`src/rtl/fft_controller.sv`:
```
// Radix-2 DIT FFT sequencer: bit-reversed load, in-place butterfly passes, magnitude readout.
// Optional FFT_CONTROLLER_STAGE_SCALE_EN halves every butterfly output component before write-back.
module fft_controller #(
  parameter  int FFT_POINTS      = 512,
  parameter  int DATA_WIDTH      = 24,
  parameter  int TWIDDLE_WIDTH   = 24,
  localparam int LOG2_FFT_POINTS = $clog2(FFT_POINTS)
) (
  input  logic                         clk,
  input  logic                         reset,
  input  logic                         i_data_ready,
  output logic [LOG2_FFT_POINTS-1:0]   o_buffer_read_addr,
  input  logic [DATA_WIDTH-1:0]        i_buffer_data_in,
  output logic [LOG2_FFT_POINTS-1:0]   o_ram_addr_a,
  output logic [LOG2_FFT_POINTS-1:0]   o_ram_addr_b,
  output logic [2*DATA_WIDTH-1:0]      o_ram_data_in_a,
  output logic [2*DATA_WIDTH-1:0]      o_ram_data_in_b,
  output logic                         o_ram_wr_en_a,
  output logic                         o_ram_wr_en_b,
  input  logic [2*DATA_WIDTH-1:0]      i_ram_data_out_a,
  input  logic [2*DATA_WIDTH-1:0]      i_ram_data_out_b,
  output logic [LOG2_FFT_POINTS-1:0]   o_twiddle_addr,
  input  logic [2*TWIDDLE_WIDTH-1:0]   i_twiddle_factor,
  output logic                         o_butterfly_start,
  input  logic                         i_butterfly_valid,
  input  logic [2*DATA_WIDTH-1:0]      i_butterfly_a_out,
  input  logic [2*DATA_WIDTH-1:0]      i_butterfly_b_out,
  output logic                         o_magnitude_start,
  input  logic                         i_magnitude_valid,
  input  logic [DATA_WIDTH-1:0]        i_magnitude_in,
  output logic [DATA_WIDTH-1:0]        o_magnitude_out,
  output logic                         o_fft_busy,
  output logic                         o_fft_done
);

  localparam int LW = LOG2_FFT_POINTS;
  localparam int SW = $clog2(LOG2_FFT_POINTS + 1);
  localparam logic [LW-1:0] LAST_IDX   = LW'(FFT_POINTS - 1);
  localparam logic [LW-1:0] LAST_BF    = LW'(FFT_POINTS / 2 - 1);
  localparam logic [SW-1:0] LAST_STAGE = SW'(LW - 1);

  typedef enum logic [3:0] {
    IDLE, LOAD, BF_ADDR, BF_START, BF_WAIT, BF_WRITE,
    MAG_ADDR, MAG_START, MAG_WAIT, DONE
  } state_t;

  state_t                  state, state_nxt;
  logic [LW-1:0]           idx;
  logic [SW-1:0]           stage;
  logic [2*DATA_WIDTH-1:0] bf_a_q, bf_b_q;

  // Twiddle ROM and RAM read data go straight to the external butterfly/magnitude units.
  logic unused_inputs;
  assign unused_inputs = ^{i_twiddle_factor, i_ram_data_out_a, i_ram_data_out_b};

  function automatic logic [2*DATA_WIDTH-1:0] scale(input logic [2*DATA_WIDTH-1:0] w);
`ifdef FFT_CONTROLLER_STAGE_SCALE_EN
    logic signed [DATA_WIDTH-1:0] re, im;
    re = w[2*DATA_WIDTH-1:DATA_WIDTH];
    im = w[DATA_WIDTH-1:0];
    return {re >>> 1, im >>> 1};
`else
    return w;
`endif
  endfunction

  logic [LW-1:0] span_mask, bf_addr_a, bf_addr_b, tw_addr, load_addr;

  // idx doubles as load index i, butterfly index j and magnitude index k.
  always_comb begin
    span_mask = (LW'(1) << stage) - LW'(1);
    bf_addr_a = ((idx >> stage) << (stage + SW'(1))) | (idx & span_mask);
    bf_addr_b = bf_addr_a + (LW'(1) << stage);
    tw_addr   = (idx & span_mask) << (LAST_STAGE - stage);
    load_addr = '0;
    for (int b = 0; b < LW; b++) load_addr[b] = idx[LW-1-b];
  end

  always_ff @(posedge clk or negedge reset) begin
    if (!reset) begin
      state           <= IDLE;
      idx             <= '0;
      stage           <= '0;
      bf_a_q          <= '0;
      bf_b_q          <= '0;
      o_magnitude_out <= '0;
    end else begin
      state <= state_nxt;
      case (state)
        IDLE: begin
          idx   <= '0;
          stage <= '0;
        end
        LOAD: begin
          idx   <= (idx == LAST_IDX) ? '0 : idx + LW'(1);
          stage <= '0;
        end
        BF_WAIT: begin
          if (i_butterfly_valid) begin
            bf_a_q <= i_butterfly_a_out;
            bf_b_q <= i_butterfly_b_out;
          end
        end
        BF_WRITE: begin
          if (idx == LAST_BF) begin
            idx   <= '0;
            stage <= (stage == LAST_STAGE) ? '0 : stage + SW'(1);
          end else begin
            idx <= idx + LW'(1);
          end
        end
        MAG_WAIT: begin
          if (i_magnitude_valid) begin
            o_magnitude_out <= i_magnitude_in;
            idx             <= (idx == LAST_IDX) ? '0 : idx + LW'(1);
          end
        end
        default: ;
      endcase
    end
  end

  always_comb begin
    state_nxt          = state;
    o_buffer_read_addr = '0;
    o_ram_addr_a       = '0;
    o_ram_addr_b       = '0;
    o_ram_data_in_a    = '0;
    o_ram_data_in_b    = '0;
    o_ram_wr_en_a      = 1'b0;
    o_ram_wr_en_b      = 1'b0;
    o_twiddle_addr     = '0;
    o_butterfly_start  = 1'b0;
    o_magnitude_start  = 1'b0;
    o_fft_busy         = (state != IDLE);
    o_fft_done         = (state == DONE);
    case (state)
      IDLE: if (i_data_ready) state_nxt = LOAD;
      LOAD: begin
        o_buffer_read_addr = idx;
        o_ram_addr_a       = load_addr;
        o_ram_data_in_a    = {i_buffer_data_in, {DATA_WIDTH{1'b0}}};
        o_ram_wr_en_a      = 1'b1;
        if (idx == LAST_IDX) state_nxt = BF_ADDR;
      end
      BF_ADDR, BF_START, BF_WAIT, BF_WRITE: begin
        o_ram_addr_a   = bf_addr_a;
        o_ram_addr_b   = bf_addr_b;
        o_twiddle_addr = tw_addr;
        if (state == BF_ADDR) state_nxt = BF_START;
        if (state == BF_START) begin
          o_butterfly_start = 1'b1;
          state_nxt         = BF_WAIT;
        end
        if (state == BF_WAIT && i_butterfly_valid) state_nxt = BF_WRITE;
        if (state == BF_WRITE) begin
          o_ram_data_in_a = scale(bf_a_q);
          o_ram_data_in_b = scale(bf_b_q);
          o_ram_wr_en_a   = 1'b1;
          o_ram_wr_en_b   = 1'b1;
          state_nxt = (idx == LAST_BF && stage == LAST_STAGE) ? MAG_ADDR : BF_ADDR;
        end
      end
      MAG_ADDR, MAG_START, MAG_WAIT: begin
        o_ram_addr_a = idx;
        if (state == MAG_ADDR) state_nxt = MAG_START;
        if (state == MAG_START) begin
          o_magnitude_start = 1'b1;
          state_nxt         = MAG_WAIT;
        end
        if (state == MAG_WAIT && i_magnitude_valid)
          state_nxt = (idx == LAST_IDX) ? DONE : MAG_ADDR;
      end
      DONE: state_nxt = IDLE;
      default: state_nxt = IDLE;
    endcase
  end

endmodule

```
`config.mk`:
```
export PLATFORM = asap7
export DESIGN_NAME = fft_controller
export DESIGN_NICKNAME = d
export VERILOG_FILES = /design/src/rtl/fft_controller.sv
export SDC_FILE = /design/constraint.sdc
export NUM_CORES = 1
export LEC_CHECK = 0
export BUFFER_PORTS_ARGS = -buffer_cell BUFx4_ASAP7_75t_R
export CAP_MARGIN = 20
export CORE_MARGIN = 1.5
export CORE_UTILIZATION = 29
export CORNER = BC
export CTS_BUF_LIST = BUFx8_ASAP7_75t_R
export DETAILED_ROUTE_END_ITERATION = 16
export HOLD_SLACK_MARGIN = 10.0
export SLEW_MARGIN = 20
export SYNTH_ARGS = -nofsm -noshare
export SYNTH_HDL_FRONTEND = slang
export SYNTH_SLANG_ARGS = --single-unit
```
`constraint.sdc`:
```
# times in ps, capacitances in fF
create_clock -name clk -period 240 [get_ports clk]
set_clock_uncertainty 15 [all_clocks]
set_input_delay 36 -clock clk [delete_from_list [all_inputs] [get_ports clk]]
set_output_delay 36 -clock clk [all_outputs]
set_load 5 [all_outputs]
```
==> flow_summary.yaml, run 1 <==
yosys:
  synthMostInstantiatedCell: "NOR2x1"
  synth_warnings: 1
  synth.avg_cell_area_um2: 0.133
  ys_ff_latch: 137
  yosys-top-cells-area: "DFFASRHQNx1 (42%), NOR2x1 (15%), AO21x1 (11%), OA21x2 (3.6%), BUFx2 (3.4%)"
  yosysSeqAreaShare: 0.423
  async_flop_share: 1.00
  synth_area_um2: 123
  synth_common_cells: "NOR2x1 (216), AO21x1 (151), DFFASRHQNx1 (137)"
  synth_area_leader_cell: "DFFASRHQNx1"
  synth_cell_types: 42
  synthFlopType: "DFFASRHQNx1"
  synthDominantCellAreaShare: 0.423
  synth_cells: 925
routing:
  drtIter0Drc: 237
  wl_per_cell_um: 2.26
  vias: 12686
  routed-wl-m4_um: 586
  drc: 0
  wl_um: 4480
  m2_length_um: 1440
  via_per_inst: 6.41
  postRouteAntennaNets: 0
  first_pass_iters: 4
  wl_m3_um: 2240
critical_path:
  r2r-end: "idx[3]"
  cp_cell_sequence: "AND3x2 -> BUFx3 -> OA211x2 -> AO21x2 -> OA21x2 -> OR4x1 -> AO221x2 -> BUFx6f"
  path_class: "reg2out"
  ff2ff_path_depth: 11
  worst-path-buf-inv: 2
  crit_family: "compound AO/OA/AOI/OAI gates"
  critPathCaptureType: "output pin"
  cp.required_ps: 189
  cp_slowest_stage_delay_ps: 55
  crit_path_max_fanout: 6
  reg2reg_slack_ps: -13
  crit_path_top_delay_cell: "DFFASRHQNx1"
  critPathLaunchType: "flip-flop"
  timing.rr.start: "state[3]"
  critPathLaunch: "stage[1]"
  worstPathArrival_ps: 276
pwr:
  p_sw_frac: 0.408
  max-vdd-ir-drop_mv: 7.53
  clockPowerShare: 0.114
  combPwrFrac: 0.606
  sequentialPowerShare: 0.280
  power.density_mw_per_mm2: 29900
  p_int_w: 0.00397
  finalPower_w: 0.00671
  power.leakage_nw: 156
  switchingPower_w: 0.00274
timing:
  drv_slew: 0
  min_period_ps: 327
  rsz0062_at_grt: "yes"
  tightest_slew_ps: 158
  slew_headroom: 0.505
  setup_viol: 141
  hold_viol_final: 0
  fin_ws_ps: -87.1
  layout_worst_path_cycle_share: 1.36
  fmax_ghz: 3.06
clocking:
  cts.sinks: 137
  clkLatencyLatePin_ps: 49
  cts_htree_levels: 4
  cts_buffers: 17
  cts_root_buffer: "BUFx8"
  cts_buffer_depth: 2
  cts_tree: "built"
  clk_pin_slew_ps: 14
finish:
  layout-drive-gt1-share: 0.585
  antenna_cells: 0
  finalInstanceArea_um2: 224
  synthToLayoutAreaGrowth_pct: 82.9
  nNetsFinal: 2108
place:
  place_area_um2: 173
  dp_hpwl_um: 3090
  place.gp.congestion: 0.588
  portBuffers: 309
grt:
  grt_pass1_vias: 11974
  use_m2: 0.185
  gr-max-usage-layer: "M3"
  track_usage: 0.0922
  grt_pass1_wl_um: 6510
  use_m4: 0.0450
  grt_max_degree: 42
  gr-total-overflow: 0
  grt.m3_usage: 0.192
run:
  drv_cap: 0
min_path:
  hold_start: "i_butterfly_a_out[22]"
  hold_class: "in2reg"
  min_to: "bf_a_q[22]"
  hold-path-cell-count: 4
floorplan:
  pin_count: 455
  rows: 75
  dieArea_um2: 555
  chipHeight_um: 23.6
  start_util: 0.295
  core_um2: 416
  die_w_um: 23.6
outcome:
  violations: "setup timing"
  status: "finished with violations"
==> cell type report <==
type                            count  area [um^2]
Clock inverter                     15         2.26
Multi-Input combinational cell    635         68.0
Tie cell                          138         6.04
Fill cell                        1934          191
Clock buffer                       17         2.97
Inverter                           74         3.43
Tap cell                          150         4.37
Sequential cell                   137         51.9
Timing Repair Buffer              812         85.3
==> routing by layer <==
layer | up-vias | share of wire
M1 | 4761 | -
M3 | 919 | 0.50
M2 | 6792 | 0.32
M7 | - | 0.00045
M6 | 2 | 0
M4 | 210 | 0.13
M5 | 2 | 0.049
==> cells by family after synthesis <==
family,Yosys count,synth area share
xor+xnor,7,0.00939
compound gates,293,0.247
buf+inv,151,0.0764
flops,137,0.423
simple gates,335,0.243
other cells,2,0.000713
==> power groups by stage <==
stage	sequential (W)	combinational (W)	clock (W)
final	0.00188	0.00407	0.000767
after global routing	0.00190	0.00420	0.000802
after CTS	0.00187	0.00394	0.000773
after detailed placement	0.00180	0.00303	0
after global placement	0.00180	0.00301	0
after floorplan	0.00176	0.00209	0
==> cells in the final DEF (no fill, tap or decap), types with 4 or more instances in the layout <==
cell         instances
AO32x1              35
NOR2x1             132
NAND2x1             25
OA211x2             15
AO21x1             150
BUFx4              174
AND3x1              22
AND3x4               4
AND2x4              10
XNOR2x2              4
OR2x2               10
BUFx12f             30
INVx1               65
NOR2x2              84
AOI21x1             10
TIEHIx1            137
BUFx3              137
BUFx2              287
BUFx8               17
INVx5                5
OAI21x1             10
DFFASRHQNx1        137
INVx3                4
OR3x1                9
OA21x2              43
BUFx6f             177
BUFx4f               5
AND2x2              14
NAND2x2              8
INVx2                8
OR4x1                5
AO221x2              4
==> worst max path at each step <==
| stage | to | slack [ps] | depth (start not counted) |
|---|---|---|---|
| 3_3_place_gp | o_ram_addr_a[6] | -40 | 7 |
| 2_1_floorplan | o_ram_addr_a[6] | -24 | 7 |
| 5_1_grt | o_ram_addr_a[7] | -95 | 9 |
| 6_report | o_ram_addr_a[6] | -87 | 8 |
| 4_1_cts | o_ram_addr_a[6] | -89 | 7 |
| 3_5_place_dp | o_ram_addr_a[6] | -41 | 7 |
==> state kept, by name, summed over array words and instances (netlist names) <==
| signal | cells |
|---|---|
| bf_a_q | 48 |
| bf_b_q | 48 |
| idx | 9 |
| o_magnitude_out | 24 |
| stage | 4 |
| state | 4 |
==> metrics by stage <==
stage | worst slack [ps] | TNS (ps) | util | hold slack [ps] | cells
3_3_place_gp | -39.9 | -721 | 0.416 | 36.1 | 1592
4_1_cts | -88.7 | -6310 | 0.527 | 10.0 | 1942
5_1_grt | -94.7 | -7239 | 0.540 | 10.0 | 1978
2_1_floorplan | -24.5 | -158 | - | 4.10 | 1061
3_5_place_dp | -41.2 | -743 | 0.416 | 36.4 | 1592
6_report | -87.1 | -6095 | 0.540 | 11.1 | 1978
==> worst reg2reg max path: stages (launching register included) <==
cell	delay, ps
DFFASRHQNx1	49
BUFx3	21
BUFx6f	14
BUFx6f	11
BUFx6f	11
BUFx6f	12
XOR2x2	25
AND2x4	16
AO21x1	13
OA21x2	17
OR2x2	18
OA21x2	17
==> timing repair <==
action | CTS | global route
gates cloned | 11 | 7
setup endpoints to repair | 142 | 179
pin swaps | 39 | 32
hold buffers | 264 | 23
gates resized for setup | 467 | 66
setup buffers | 43 | 13
endpoints found under the hold margin | 162 | 23
Note: power is estimated with default switching activity, not from simulation.
==> run 2: changes to the inputs <==
Settings changed: BUFFER_PORTS_ARGS -buffer_cell BUFx4_ASAP7_75t_R to unset, CAP_MARGIN 20 to unset, DONT_BUFFER_PORTS set to 1, SETUP_SLACK_MARGIN set to 30.0.
==> run 2 against run 1 <==
- the run still ends with setup timing unresolved
- largest cell class is now multi-input gates
- die area is the same
- sequential power grew 9%
- critical path depth shrank 1
- via count grew 7.1%
- clock power grew 1%
- fmax grew 1.8%
- sequential share of layout area grew 0.61 points
- core utilization shrank 1.4 points
- global-route usage grew 0.21 points
- final area shrank 2.6%
- combinational power shrank 5%
==> flow_summary.yaml, run 2 (synthesis results as in run 1) <==
finish:
  most-common-layout-cells: "BUFx2 (490), NOR2x2 (181), AO21x1 (149)"
  synthToLayoutAreaGrowth_pct: 78.2
  layout-drive-gt1-share: 0.640
  num-fill-cells: 1520
  nNetsFinal: 2042
  mostFrequentLayoutCell: "BUFx2"
  finalInstanceArea_um2: 219
  antenna_cells: 0
  reg_top3: "bf_a_q: 48 flops, bf_b_q: 48 flops, o_magnitude_out: 24 flops"
critical_path:
  worstPathArrival_ps: 271
  cp_slowest_stage_delay_ps: 55
  timing.rr.start: "state[2]"
  cp_cell_sequence: "BUFx4f -> BUFx6f -> AND2x4 -> AND3x1 -> OA33x2 -> OA211x2 -> AOI21x1"
  cp.required_ps: 189
  critPathLaunch: "stage[1]"
  crit_path_max_fanout: 19
  crit_path_top_delay_cell: "DFFASRHQNx1"
  critPathCaptureType: "output pin"
  critPathLaunchType: "flip-flop"
  path_class: "reg2out"
routing:
  wl_m3_um: 2630
  drtIter0Drc: 307
  first_pass_iters: 4
  wl_um: 5170
  postRouteAntennaNets: 0
  routed-wl-m4_um: 687
  drc: 0
  m2_length_um: 1480
  wl_per_cell_um: 2.70
  via_per_inst: 7.11
  vias: 13586
pwr:
  power.density_mw_per_mm2: 30700
  switchingPower_w: 0.00294
  sequentialPowerShare: 0.305
  combPwrFrac: 0.579
  power.leakage_nw: 148
  clockPowerShare: 0.116
  finalPower_w: 0.00671
  p_int_w: 0.00376
  max-vdd-ir-drop_mv: 8.59
  p_sw_frac: 0.439
timing:
  drv_slew: 0
  min_period_ps: 322
  slew_headroom: 0.457
  tightest_slew_ps: 174
  layout_worst_path_cycle_share: 1.34
  fin_ws_ps: -81.5
  fmax_ghz: 3.11
  whs_ps: 14.2
  timing.setup.tns_ps: -5681
  hold_viol_final: 0
  setup_viol: 206
  rsz0062_at_grt: "yes"
min_path:
  hold_start: "i_butterfly_b_out[30]"
  hold_class: "in2reg"
place:
  dp_hpwl_um: 2800
  place_area_um2: 146
  place.gp.congestion: 0.591
  portBuffers: 0
  dp_slack_ps: -31.6
grt:
  gr-total-overflow: 0
  grt_pass1_vias: 11204
  track_usage: 0.0943
  grt_max_degree: 120
  grt_pass1_wl_um: 6550
floorplan:
  die_w_um: 23.6
  pin_count: 455
  start_util: 0.295
  dieArea_um2: 555
  core_um2: 416
  chipHeight_um: 23.6
  rows: 75
clocking:
  cts_htree_levels: 4
  cts_tree: "built"
  cts_root_buffer: "BUFx8"
  clk_pin_slew_ps: 17
  cts_buffers: 17
  cts.sinks: 137
  cts_buffer_depth: 2
  clkLatencyLatePin_ps: 49
outcome:
  status: "finished with violations"
  violations: "setup timing"
run:
  drv_cap: 0
==> run 2: cell types whose count changed in the layout (fill, tap and decap cells not counted), sizes merged <==
| cell | delta |
|---|---|
| BUF | -66 |
==> run 2: layer usage <==
metal / GRT usage / part of all wire / up-vias
M3: 0.200 / 0.51 / 1385
M2: 0.187 / 0.29 / 7273
M7: 0 / 0 / -
M1: - / - / 4629
M4: 0.0372 / 0.13 / 297
M5: 0.0359 / 0.071 / 2
M6: 0 / 0.00019 / 0
==> run 2: critical path: cells and delay by family, from the launching register on <==
kind	cells	cell delay, ps
AO/OA/AOI/OAI	3	81
flip-flops	1	55
buffers and inverters	2	48
AND/OR/NAND/NOR	2	33
==> run 2: cell type report <==
class / count / area (um^2) / area share
clock buffers: 17 / 2.97 / 0.0136
clock inverters: 15 / 2.23 / 0.0102
inverters: 74 / 3.48 / 0.0159
multi-input cells: 635 / 73.8 / 0.338
flip-flops and latches: 137 / 51.9 / 0.238
well taps: 150 / 4.37 / 0.0200
tie cells: 138 / 6.04 / 0.0276
repair buffers: 746 / 73.7 / 0.337
==> run 2: path summary, 6_finish.rpt <==
check / slack, ps / endpoint / depth (start not counted)
setup / recovery: -82 / o_ram_addr_a[4] / 7
setup reg to reg: -28 / idx[5] / 11
hold reg to reg: 38 / o_magnitude_out[14] / 2
min in group asynchronous: 19 / bf_b_q[9] / 5
max in group asynchronous: 90 / o_magnitude_out[2] / 6
hold / removal: 14 / bf_b_q[30] / 5
==> run 2: power by group through the flow <==
stage          combinational [W]  clock, W  sequential, W
6_report                 0.00388  0.000778        0.00205
3_5_place_dp             0.00256         0        0.00188
5_1_grt                  0.00399  0.000806        0.00206
4_1_cts                  0.00349  0.000772        0.00194
3_3_place_gp             0.00254         0        0.00188
2_1_floorplan            0.00228         0        0.00183
==> run 2: metrics by stage <==
step / std cells / utilization
floorplan: 1061 / -
global placement: 1280 / 0.352
detailed placement: 1280 / 0.352
CTS: 1693 / 0.473
global route: 1912 / 0.526
finish: 1912 / 0.526
==> run 2: what timing repair did <==
item,CTS,global route
setup buffers,59,8
pin swaps,79,39
setup endpoints to repair,258,272
hold endpoints to repair,261,134
cloned,39,3
hold buffers,283,207
==> run 3: changes to the inputs <==
Settings changed: CTS_BUF_LIST BUFx8_ASAP7_75t_R to BUFx16f_ASAP7_75t_R.
==> run 3 against run 2 <==
- the run still ends with setup timing unresolved
- critical path depth unchanged
- final cell count down 0.78%
- power up 6.5%
- critical endpoint unchanged
==> flow_summary.yaml, run 3 (synthesis results as in run 1) <==
timing:
  fin_ws_ps: -78.3
  setup_viol: 244
  hold_viol_final: 0
  drv_slew: 0
  tightest_slew_ps: 134
  layout_worst_path_cycle_share: 1.33
  fmax_ghz: 3.14
  min_period_ps: 318
  slew_headroom: 0.582
  rsz0062_at_grt: "yes"
  timing.setup.tns_ps: -6950
clocking:
  cts_htree_levels: 4
  cts_tree: "built"
  cts_root_buffer: "BUFx16f"
  cts_buffers: 17
  cts_buffer_depth: 2
  clkLatencyLatePin_ps: 47
  clk_pin_slew_ps: 12
  cts.sinks: 137
grt:
  use_m4: 0.0375
  gr-total-overflow: 0
  track_usage: 0.0942
  grt_pass1_wl_um: 6600
  grt_max_degree: 123
  grt.m3_usage: 0.200
  use_m2: 0.184
  gr-max-usage-layer: "M3"
  grt_pass1_vias: 11238
routing:
  routed-wl-m4_um: 673
  drtIter0Drc: 342
  wl_um: 5300
  vias: 13633
  wl_per_cell_um: 2.79
  postRouteAntennaNets: 0
  m2_length_um: 1510
  wl_m3_um: 2740
  drc: 0
  via_per_inst: 7.19
  first_pass_iters: 4
min_path:
  hold_class: "in2reg"
pwr:
  sequentialPowerShare: 0.288
  clockPowerShare: 0.164
  p_sw_frac: 0.426
  power.leakage_nw: 150
  power.density_mw_per_mm2: 32400
  switchingPower_w: 0.00304
  max-vdd-ir-drop_mv: 10.7
  combPwrFrac: 0.549
  p_int_w: 0.00410
run:
  drv_cap: 0
critical_path:
  r2r-end: "idx[5]"
  crit_path_top_delay_cell: "DFFASRHQNx1"
  critPathLaunchType: "flip-flop"
  path_class: "reg2out"
  critPathCaptureType: "output pin"
  cp.required_ps: 189
  reg2reg_slack_ps: -27
  cp_cell_sequence: "BUFx4f -> BUFx6f -> AND2x4 -> AND3x1 -> OA33x2 -> OA211x2 -> AOI21x1"
  crit_path_max_fanout: 19
  timing.rr.start: "state[2]"
  critPathLaunch: "stage[1]"
  ff2ff_path_depth: 11
  cp.depth: 7
  endpoint: "o_ram_addr_a[4]"
  worst-path-buf-inv: 2
  worstPathArrival_ps: 267
  cp_slowest_stage_delay_ps: 54
  crit_family: "compound AO/OA/AOI/OAI gates"
floorplan:
  dieArea_um2: 555
  start_util: 0.295
  pin_count: 455
  rows: 75
  core_um2: 416
  chipHeight_um: 23.6
  die_w_um: 23.6
outcome:
  violations: "setup timing"
  status: "finished with violations"
finish:
  layout-drive-gt1-share: 0.640
  synthToLayoutAreaGrowth_pct: 79.6
  most-common-layout-cells: "BUFx2 (474), NOR2x2 (186), AO21x1 (149)"
  nNetsFinal: 2027
  mostFrequentLayoutCell: "BUFx2"
  reg_top3: "bf_a_q: 48 flops, bf_b_q: 48 flops, o_magnitude_out: 24 flops"
  antenna_cells: 0
  final_cell_count_no_fill: 1897
  finalInstanceArea_um2: 220
place:
  place.gp.congestion: 0.591
  portBuffers: 0
  place_area_um2: 146
  dp_slack_ps: -31.6
  dp_hpwl_um: 2800
  dpl.cell_count: 1280
run 3: cell count changes in the layout (fill, tap and decap cells not counted), moves of 2 or more:
cell	previous run	this run
BUFx3	108	113
BUFx8	18	1
NOR2x2	181	186
NOR2x1	35	30
BUFx16f	1	18
BUFx2	490	474
BUFx6f	83	80
AND3x1	22	20
run 3: tightest hold or removal path: stages:
cell	delay, ps
BUFx2	10
BUFx2	12
BUFx2	12
AO21x1	13
run 3: worst min path at each step:
stage | startpoint | end | slack [ps] | depth (start not counted)
2_1_floorplan | reset | bf_a_q[0] | 4 | 0
3_3_place_gp | reset | bf_b_q[7] | 12 | 0
3_5_place_dp | reset | bf_b_q[1] | 13 | 0
4_1_cts | i_butterfly_b_out[21] | bf_b_q[21] | -17 | 2
5_1_grt | i_butterfly_b_out[12] | bf_b_q[12] | 8 | 4
6_report | i_butterfly_b_out[12] | bf_b_q[12] | 8 | 4
run 3: cell type report:
type                    instances  area [um^2]
clock inverters                15         2.23
tie cells                     138         6.04
repair buffers                731         72.6
clock buffers                  17         5.45
fillers                      1551          195
well taps                     150         4.37
multi-input cells             635         74.2
inverters                      74         3.50
flip-flops and latches        137         51.9
run 3: timing repair:
item,in CTS,in global routing
hold buffers,283,191
pin swaps,75,37
setup endpoints to repair,258,274
hold endpoints to repair,261,130
setup buffers,58,11
cloned,34,7
run 3: per-layer routing:
layer,vias to the layer above,part of all wire
M7,-,0
M6,0,0
M5,2,0.070
M4,331,0.13
M3,1390,0.52
M2,7310,0.29
M1,4600,-
run 3: stage by stage:
step	utilization	power [W]	hold WS, ps
finish	0.530	0.00714	8.14
global route	0.530	0.00727	7.67
CTS	0.479	0.00664	-16.9
detailed placement	0.352	0.00444	12.5
global placement	0.352	0.00442	12.2
floorplan	-	0.00411	4.10
run 3: power groups by stage:
stage / clock network, W / registers [W] / logic, W
2_1_floorplan: 0 / 0.00183 / 0.00228
3_3_place_gp: 0 / 0.00188 / 0.00254
4_1_cts: 0.00117 / 0.00196 / 0.00351
3_5_place_dp: 0 / 0.00188 / 0.00256
5_1_grt: 0.00120 / 0.00207 / 0.00401
6_report: 0.00117 / 0.00206 / 0.00392
